[src/rtl/sprite_pkg.sv]
// Shared definitions for the maze sprite movers and the maze drawer:
// direction encoding, button bit positions and default track coordinates.
package sprite_pkg;

    typedef enum logic [2:0] {
        DIR_NONE  = 3'd0,
        DIR_UP    = 3'd1,
        DIR_DOWN  = 3'd2,
        DIR_LEFT  = 3'd3,
        DIR_RIGHT = 3'd4
    } dir_t;

    // Button vector is {U,D,L,R}
    localparam int BTN_R = 0;
    localparam int BTN_L = 1;
    localparam int BTN_D = 2;
    localparam int BTN_U = 3;

    localparam int TRACK_MIN = 50;
    localparam int TRACK_MID = 220;
    localparam int TRACK_MAX = 390;

    // Several buttons held at once resolve as U > D > L > R.
    function automatic dir_t btn_to_dir(input logic [3:0] btn);
        dir_t d;
        d = DIR_NONE;
        if (btn[BTN_U]) begin
            d = DIR_UP;
        end else if (btn[BTN_D]) begin
            d = DIR_DOWN;
        end else if (btn[BTN_L]) begin
            d = DIR_LEFT;
        end else if (btn[BTN_R]) begin
            d = DIR_RIGHT;
        end
        return d;
    endfunction

endpackage

[src/rtl/move_tick_gen.sv]
// Free-running move-rate divider: one-cycle tick every DIV clocks.
// Shared by the player and ghost movers.
module move_tick_gen #(
    parameter int DIV = 10_000_000
) (
    input  logic i_clk,
    input  logic i_rst_n,
    output logic o_tick
);

    localparam int CW = (DIV > 1) ? $clog2(DIV) : 1;
    localparam logic [CW-1:0] LAST = CW'(DIV - 1);

    logic [CW-1:0] cnt;

    always_ff @(posedge i_clk or negedge i_rst_n) begin
        if (!i_rst_n) begin
            cnt <= '0;
        end else if (cnt == LAST) begin
            cnt <= '0;
        end else begin
            cnt <= cnt + CW'(1);
        end
    end

    assign o_tick = (cnt == LAST);

endmodule

[src/rtl/sprite_mover.sv]
// Player sprite position controller: track-constrained stepping on a move tick,
// queued turns for cornering, soft clear and a strobe-aligned pixel hit test.
module sprite_mover
    import sprite_pkg::*;
#(
    parameter int X_W       = 10,
    parameter int Y_W       = 9,
    parameter int X_INIT    = 50,
    parameter int Y_INIT    = 50,
    parameter int X_MIN     = TRACK_MIN,
    parameter int X_MID     = TRACK_MID,
    parameter int X_MAX     = TRACK_MAX,
    parameter int Y_MIN     = TRACK_MIN,
    parameter int Y_MID     = TRACK_MID,
    parameter int Y_MAX     = TRACK_MAX,
    parameter int STEP      = 10,
    parameter int TICK_DIV  = 10_000_000,
    parameter int HALF      = 6,
    parameter int CONT_MODE = 1
) (
    input  logic           i_clk,
    input  logic           i_rst_n,
    input  logic [3:0]     i_btn,
    input  logic           i_clear,
    input  logic           i_pix_stb,
    input  logic [X_W-1:0] i_x,
    input  logic [Y_W-1:0] i_y,
    output logic [X_W-1:0] o_xpos,
    output logic [Y_W-1:0] o_ypos,
    output logic [2:0]     o_dir,
    output logic           o_moving,
    output logic           o_blocked,
    output logic           o_hit
);

    localparam logic [X_W-1:0] XT_MIN  = X_W'(X_MIN);
    localparam logic [X_W-1:0] XT_MID  = X_W'(X_MID);
    localparam logic [X_W-1:0] XT_MAX  = X_W'(X_MAX);
    localparam logic [X_W-1:0] XT_INIT = X_W'(X_INIT);
    localparam logic [X_W-1:0] XT_STEP = X_W'(STEP);
    localparam logic [Y_W-1:0] YT_MIN  = Y_W'(Y_MIN);
    localparam logic [Y_W-1:0] YT_MID  = Y_W'(Y_MID);
    localparam logic [Y_W-1:0] YT_MAX  = Y_W'(Y_MAX);
    localparam logic [Y_W-1:0] YT_INIT = Y_W'(Y_INIT);
    localparam logic [Y_W-1:0] YT_STEP = Y_W'(STEP);

    // One bit wider so limit checks and hit bounds cannot wrap.
    localparam logic [X_W:0] XW_MAX      = (X_W+1)'(X_MAX);
    localparam logic [X_W:0] XW_LEFT_LIM = (X_W+1)'(X_MIN + STEP);
    localparam logic [X_W:0] XW_STEP     = (X_W+1)'(STEP);
    localparam logic [X_W:0] XW_HALF     = (X_W+1)'(HALF);
    localparam logic [Y_W:0] YW_MAX      = (Y_W+1)'(Y_MAX);
    localparam logic [Y_W:0] YW_UP_LIM   = (Y_W+1)'(Y_MIN + STEP);
    localparam logic [Y_W:0] YW_STEP     = (Y_W+1)'(STEP);
    localparam logic [Y_W:0] YW_HALF     = (Y_W+1)'(HALF);

    logic [3:0]     btn_meta_p1;
    logic [3:0]     btn_sync_p2;
    logic           tick;
    logic [X_W-1:0] xpos, xpos_n;
    logic [Y_W-1:0] ypos, ypos_n;
    dir_t           dir, dir_n;
    dir_t           pending, pending_n;
    dir_t           held_dir, eff_dir;
    logic           accept, eff_ok;
    logic           blocked, blocked_n;
    logic           hit, hit_n;

    function automatic logic move_legal(input dir_t d, input logic [X_W-1:0] x,
                                        input logic [Y_W-1:0] y);
        logic         on_vert;
        logic         on_horz;
        logic [X_W:0] xw;
        logic [Y_W:0] yw;
        logic         ok;
        xw      = {1'b0, x};
        yw      = {1'b0, y};
        on_vert = (x == XT_MIN) || (x == XT_MID) || (x == XT_MAX);
        on_horz = (y == YT_MIN) || (y == YT_MID) || (y == YT_MAX);
        case (d)
            DIR_UP:    ok = on_vert && (yw >= YW_UP_LIM);
            DIR_DOWN:  ok = on_vert && ((yw + YW_STEP) <= YW_MAX);
            DIR_LEFT:  ok = on_horz && (xw >= XW_LEFT_LIM);
            DIR_RIGHT: ok = on_horz && ((xw + XW_STEP) <= XW_MAX);
            default:   ok = 1'b0;
        endcase
        return ok;
    endfunction

    move_tick_gen #(
        .DIV(TICK_DIV)
    ) u_tick (
        .i_clk  (i_clk),
        .i_rst_n(i_rst_n),
        .o_tick (tick)
    );

    always_ff @(posedge i_clk or negedge i_rst_n) begin
        if (!i_rst_n) begin
            btn_meta_p1 <= '0;
            btn_sync_p2 <= '0;
        end else begin
            btn_meta_p1 <= i_btn;
            btn_sync_p2 <= btn_meta_p1;
        end
    end

    always_comb begin
        held_dir  = btn_to_dir(btn_sync_p2);
        accept    = tick && (pending != DIR_NONE) && move_legal(pending, xpos, ypos);
        eff_dir   = accept ? pending : dir;
        eff_ok    = move_legal(eff_dir, xpos, ypos);
        xpos_n    = xpos;
        ypos_n    = ypos;
        dir_n     = dir;
        pending_n = pending;
        blocked_n = 1'b0;
        if (i_clear) begin
            xpos_n    = XT_INIT;
            ypos_n    = YT_INIT;
            dir_n     = DIR_NONE;
            pending_n = DIR_NONE;
        end else begin
            if (tick) begin
                if (eff_ok) begin
                    dir_n = eff_dir;
                    case (eff_dir)
                        DIR_UP:    ypos_n = ypos - YT_STEP;
                        DIR_DOWN:  ypos_n = ypos + YT_STEP;
                        DIR_LEFT:  xpos_n = xpos - XT_STEP;
                        DIR_RIGHT: xpos_n = xpos + XT_STEP;
                        default:   ;
                    endcase
                end else begin
                    // An illegal queued turn stays queued; only a stalled current move reports.
                    dir_n     = DIR_NONE;
                    blocked_n = (eff_dir != DIR_NONE);
                end
                if (CONT_MODE == 0) begin
                    dir_n = DIR_NONE;
                end
                if (accept) begin
                    pending_n = DIR_NONE;
                end
            end
            if (CONT_MODE != 0) begin
                if (held_dir != DIR_NONE) begin
                    pending_n = held_dir;
                end
            end else begin
                pending_n = held_dir;
            end
        end
    end

    always_comb begin
        hit_n = (({1'b0, i_x} + XW_HALF) > {1'b0, xpos}) &&
                ({1'b0, i_x} < ({1'b0, xpos} + XW_HALF)) &&
                (({1'b0, i_y} + YW_HALF) > {1'b0, ypos}) &&
                ({1'b0, i_y} < ({1'b0, ypos} + YW_HALF));
    end

    always_ff @(posedge i_clk or negedge i_rst_n) begin
        if (!i_rst_n) begin
            xpos    <= XT_INIT;
            ypos    <= YT_INIT;
            dir     <= DIR_NONE;
            pending <= DIR_NONE;
            blocked <= 1'b0;
            hit     <= 1'b0;
        end else begin
            xpos    <= xpos_n;
            ypos    <= ypos_n;
            dir     <= dir_n;
            pending <= pending_n;
            blocked <= blocked_n;
            // Hit uses the position before any same-cycle move.
            if (i_pix_stb) begin
                hit <= hit_n;
            end
        end
    end

    assign o_xpos    = xpos;
    assign o_ypos    = ypos;
    assign o_dir     = dir;
    assign o_moving  = (dir != DIR_NONE);
    assign o_blocked = blocked;
    assign o_hit     = hit;

endmodule

[config.mk]
export PLATFORM = asap7
export DESIGN_NAME = sprite_mover
export DESIGN_NICKNAME = d
export VERILOG_FILES = /design/src/rtl/sprite_pkg.sv /design/src/rtl/move_tick_gen.sv /design/src/rtl/sprite_mover.sv
export SDC_FILE = /design/constraint.sdc
export NUM_CORES = 1
export LEC_CHECK = 0
export ABC_AREA = 1
export ABC_CLOCK_PERIOD_IN_PS = 840
export BUFFER_PORTS_ARGS = -buffer_cell BUFx4_ASAP7_75t_R
export CAP_MARGIN = 20
export CORE_MARGIN = 2.5
export CORE_UTILIZATION = 61
export CORNER = WC
export CTS_CLUSTER_DIAMETER = 8
export DETAILED_ROUTE_END_ITERATION = 10
export PLACE_DENSITY = 0.84
export SLEW_MARGIN = 30
export SYNTH_ARGS = -nofsm -noshare
export SYNTH_HDL_FRONTEND = slang
export SYNTH_SLANG_ARGS = --single-unit
[constraint.sdc]
# times in ps, capacitances in fF
create_clock -name i_clk -period 840 [get_ports i_clk]
set_clock_uncertainty 15 [all_clocks]
set_input_delay 0 -clock i_clk [delete_from_list [all_inputs] [get_ports i_clk]]
set_output_delay 0 -clock i_clk [all_outputs]
set_load 1 [all_outputs]
* Word-level counts from Yosys, hierarchy flattened
Cells that the tools add are included.
Cells by class: add/sub/neg operators 11, $lt $le $gt $ge 8, equal/unequal tests 15, mux-type cells 26, reductions and logical operators 26
Operator list (number):
- 3-bit two-way mux | 12
- 10-bit two-way mux | 3
- 9-bit two-way mux | 3
- 24-bit by 1-bit adder with 24-bit output (second input constant) | 1
- 24-bit == test (second input constant) | 1
- 24-bit two-way mux | 1
- 3-bit nonzero test | 8
- 10-bit by 3-bit adder with 11-bit output (second input constant) | 2
- 9-bit by 3-bit adder with 10-bit output (second input constant) | 2
- 10-bit one-hot mux with 2 select lines | 1
- 9-bit one-hot mux with 2 select lines | 1
- 3-bit by 2-bit == test with 1-bit output (second input constant) | 4
- 10-bit by 4-bit adder with 11-bit output (second input constant) | 1
- 11-bit by 10-bit > comparator with 1-bit output | 1
- 11-bit by 9-bit less-or-equal comparator with 1-bit output (second input constant) | 1
- 10-bit by 11-bit less-than comparator with 1-bit output | 1
- 10-bit by 4-bit adder with 10-bit output (second input constant) | 1
- 9-bit by 4-bit adder with 10-bit output (second input constant) | 1
- 10-bit by 6-bit == test with 1-bit output (second input constant) | 1
- 10-bit by 8-bit == test with 1-bit output (second input constant) | 1
- 10-bit by 9-bit == test with 1-bit output (second input constant) | 1
- 10-bit by 6-bit >= comparator with 1-bit output (second input constant) | 1
- 10-bit by 9-bit > comparator with 1-bit output | 1
- 10-bit by 9-bit less-or-equal comparator with 1-bit output (second input constant) | 1
- 17 further kinds | 35
Storage, ports and cells: flip-flop bits (word level) 59, input port bits 27, output and inout bits 25, logic and storage cells 95

* Longest topological paths before layout
depth after elaboration 12, mapped depth 22

* Cells and area by module
From an unflattened synthesis, not the netlist that was laid out.
Unflattened totals: cells, all modules 654, area, all modules 83.660 um^2
Modules (own cells, without submodules):
- sprite_mover | instances 1, cells each 466, area each 57.401 um^2, seq. area each 12.510 um^2
- move_tick_gen | instances 1, cells each 188, area each 26.259 um^2, seq. area each 9.098 um^2

* Least setup slack after synthesis
No wires, ideal clock.
path kind reg2reg, start point register xpos[6], in the netlist o_xpos[6], end point register ypos[6], in the netlist o_ypos[6], data arrival time 739.4 ps, data required time 787.4 ps, setup slack 48.0 ps, cell stages (with the launch flop) 21, buffers on the path 0, clock period less this slack 792.0 ps, path through DFFASRHQNx1 -> INVx3 -> NAND2x2 -> NOR2x2 -> NAND2x1 -> NAND3x1 -> NAND2x2 -> OAI21x1 -> OAI21x1 -> NAND2x1 -> NAND2x2 -> NOR2x2 -> NAND2x2 -> INVx2 -> NOR2x1 -> NOR2x1 -> NAND2x2 -> NAND2x2 -> INVx2 -> NAND2x1 -> OAI21x1
On the way: cells in the longest elaborated chain, start to end 12, elaborated cells between the ends (all ways) 27, classes of those cells add/sub (1); order compare (2); eq/ne (7); mux (7); reduce/logical (10)
Ends and longest elaborated chain:
- start: declaration | line sprite_mover.sv:60 | logic [X_W-1:0] xpos, xpos_n;
- start signal: assignment | line sprite_mover.sv:172 | xpos <= xpos_n;
- branches (longest 12 deep; another with 10-bit by 4-bit adder with 11-bit output)
- end signal: assignment | line sprite_mover.sv:173 | ypos <= ypos_n;
- end: declaration | line sprite_mover.sv:61 | logic [Y_W-1:0] ypos, ypos_n;
Several ways; the timed one is not identified. The select of a mux whose other input is x is not followed. A chain may end at the register's enable or synchronous reset.

* Worst setup path in the final report
start point register xpos[1], in the netlist o_xpos[1], end point register ypos[8], in the netlist o_ypos[8]
The elaborated chain is that of the path after synthesis.

==> flow_summary_export.csv <==
group,metric,value,unit
status,status,"complete, no violations",
layout,diodes,0,
layout,multiInputGateArea,50.9,sq um
clocking,clock-root-buffer,"BUFx4",
floorplanning,die_w,16.5,um
synthesis,synth_xor_xnor_area_share,9.93,%
floorplanning,die_h,16.5,um
route,dr.pass1.iters,4,
layout,most-common-layout-cells,"NAND2x1, INVx1, BUFx2, NOR2x1, BUFx4",
synthesis,synthCells,649,
synthesis,synth-main-ff-cell,"DFFASRHQNx1",
place,dp_slack,-20.3,ps
setup_path,r2r-start,"o_xpos[1]$_DFFE_PN1P_",
synthesis,synthSimpleGateAreaFrac,33.0,%
synthesis,synth_warnings,1,
route,wl_per_cell,1.79,um
setup_path,critPathTopFamily,"simple AND/OR/NAND/NOR gates",
synthesis,ys_seq_area_share,26.7,%
timing,slew_headroom,60.7,%
setup_path,timing.critical_path.slowest_cell_delay,107,ps
grt,grt_overflow,0,
synthesis,synth_comb_area_leader,"simple AND/OR/NAND/NOR gates",
timing,setup-violations-final,0,
setup_path,worstSetupEndpointType,"register",
floorplanning,die_area,273,sq um
timing,tightestPinTransition,126,ps
synthesis,synth_adder_area_share,1.06,%
place,dpl.hpwl,1.30,mm
route,m4_length,183,um
setup_path,critPathRequiredTime,886,ps
route,vias,6149,
clocking,cts.sink_count,57,
clocking,cts.clk_slew.worst_paths,33,ps
setup_path,worstPathCellList,"BUFx3 -> INVx2 -> NAND3x1 -> NOR2x1 -> OAI21x1 -> AOI21x1 -> NAND2x1 -> OAI21x1 -> OAI21x1 -> NAND2x1 -> NAND2x2 -> NOR2x2 -> BUFx2 -> NAND3x1 -> NAND2x1 -> NAND2x1 -> NOR2x1 -> AOI21x1 -> XOR2x2 -> OAI21x1",
synthesis,postSynth.asyncResetShare,100,%
setup_path,critical_path.max_fanout,6,
timing,setup_ws,25.2,ps
layout,fill_cells,593,
timing,finalHoldViolCount,0,
route,m3_length,863,um
grt,grt_pass1_vias,5663,
setup_path,ff2ff_path_depth,20,
place,place_congestion,0.617,
route,first_iter_violations,96,
clocking,cts_tree,"built",
setup_path,startpoint_type,"register",
timing,slew_viol_final,0,
place,port_buffers,49,
min_path,hp-class,"input pin to asynchronous set/reset pin",
route,top_layer,"M5",
timing,post-route-min-period,815,ps
synthesis,synth_compound_area_share,18.6,%
setup_path,regToRegSetupSlack,25,ps
grt,grt_usage,7.32,%
timing,period_share,97.0,%
route,routed_wl,1.66,mm
route,routedLengthm2,578,um
clocking,clk_latency,91,ps
timing,max_freq,1230,MHz
grt,grt_pass1_wl,2.63,mm
power,power_density,1220,mW/mm^2
setup_path,cp_slowest_cell,"DFFASRHQNx1",
synthesis,synth_area,80.9,sq um
synthesis,avgSynthCellArea,0.125,sq um
power,finalPower,119,uW
clocking,htree_levels,3,
layout,seq_area,21.6,sq um
floorplanning,fp-row-count,41,
setup_path,cp.arrival,860,ps
synthesis,yosysUniqueCellTypes,46,
clocking,numCtsBuffers,9,
layout,final_common_cell,"NAND2x1",
floorplanning,core,127,sq um
setup_path,crit_buf_inv,3,
synthesis,synth-seq-cells,57,
layout,final_nets,869,
route,vias_per_cell,6.63,
layout,layout-drive-gt1-share,37.5,%
power,leakage,1290,nW
setup_path,criticalPathCategory,"register to register",
layout,syn2layout_area_growth,20.7,%
power,vdd_ir_drop_max,0.751,mV
route,drtAntennaViolNets,0,
clocking,cts_max_path_buffers,2,
setup_path,worst_r2r_endpoint,"o_ypos[8]$_DFFE_PN0P_",
timing,tns,0,ps
run,max-cap-violations,0,
floorplanning,initial_utilization,63.8,%
floorplanning,ios,52,
route,drc,0,
grt,grt_max_degree,58,
cells by family after synthesis:
| group | Yosys count |
|---|---|
| AOI/OAI and AO/OA | 130 |
| xor gates and xnor gates | 50 |
| adders and majority gates | 6 |
| buffers and inverters | 131 |
| DFF | 57 |
| other | 2 |
| and+or+nand+nor | 273 |
cell usage after synthesis (all sizes together) (6+ instances only):
cell / count / area (sq um)
AND2: 27 / 2.48
AND3: 27 / 2.36
AND4: 6 / 0.612
AO21: 20 / 1.75
AO32: 8 / 0.933
AOI21: 24 / 2.80
BUF: 26 / 3.37
DFFASRHQN: 57 / 21.6
INV: 105 / 5.15
NAND2: 99 / 9.42
NAND3: 12 / 1.92
NOR2: 76 / 7.06
OA21: 12 / 1.22
OA211: 6 / 0.700
OAI21: 39 / 4.55
OAI22: 9 / 1.31
OR3: 6 / 0.525
XOR2: 46 / 7.39
tightest hold or removal path, cell delays in order:
cell and delay [ps]:
BUFx2 20, BUFx2 23, BUFx2 23, BUFx4 31, BUFx8 60
how the worst max path moves through the flow:
stage | from | cells after the start | slack (ps) | to
3_5_place_dp | o_xpos[5]$_DFFE_PN1P_ | 18 | -20 | o_xpos[5]$_DFFE_PN1P_
4_1_cts | u_tick.cnt[0]$_DFF_PN0_ | 18 | 0.2 | o_ypos[4]$_DFFE_PN1P_
5_1_grt | o_xpos[7]$_DFFE_PN0P_ | 19 | -5 | o_xpos[2]$_DFFE_PN0P_
2_1_floorplan | o_xpos[6]$_DFFE_PN0P_ | 20 | 48 | o_ypos[6]$_DFFE_PN0P_
6_report | o_xpos[1]$_DFFE_PN1P_ | 20 | 25 | o_ypos[8]$_DFFE_PN0P_
3_3_place_gp | o_xpos[6]$_DFFE_PN0P_ | 19 | -3 | o_ypos[8]$_DFFE_PN0P_
state kept, by name (all words and copies together) (netlist names):
name         count
btn_sync_p2      4
o_hit            1
o_blocked        1
pending          3
u_tick.cnt      24
btn_meta_p1      4
o_xpos           9
o_dir            3
o_ypos           8
layer usage:
layer,vias to the layer above,track usage (%)
M3,368,15.9
M7,-,0
M6,0,0
M5,0,1.58
M4,42,1.92
M2,3331,15.9
M1,2408,-
repair_timing:
item	in CTS	in global routing
setup endpoints to repair	16	17
setup buffers	9	31
hold buffers	30	0
pin swaps	3	14
endpoints found under the hold margin	84	0
report_power, final:
| group | switching (mW) | internal [mW] | total (mW) |
|---|---|---|---|
| Sequential | 0.000740 | 0.0406 | 0.0415 |
| Combinational | 0.0132 | 0.0124 | 0.0267 |
| Clock | 0.0258 | 0.0253 | 0.0512 |
through the flow:
| step | cells | hold WS, ps | cell area (sq um) | util (%) |
|---|---|---|---|---|
| 6_report | 928 | 6.52 | 97.6 | 77.0 |
| 5_1_grt | 928 | 3.53 | 97.6 | 77.0 |
| 4_1_cts | 897 | 3.42 | 94.6 | 74.7 |
| 3_5_place_dp | 842 | 3.68 | 89.8 | 70.8 |
| 3_3_place_gp | 842 | 3.61 | 89.8 | 70.8 |
| 2_1_floorplan | 706 | -57.8 | 83.4 | - |
layout make-up:
cell class / count / share of cell area (%)
clock buffer: 11 / 1.36
tap: 82 / 2.45
multi-input combinational: 459 / 52.1
timing repair buffer: 150 / 13.6
inverter: 105 / 5.29
clock inverter: 5 / 0.448
tie: 59 / 2.64
sequential: 57 / 22.1
No activity file was read; power rests on OpenSTA's default activity.
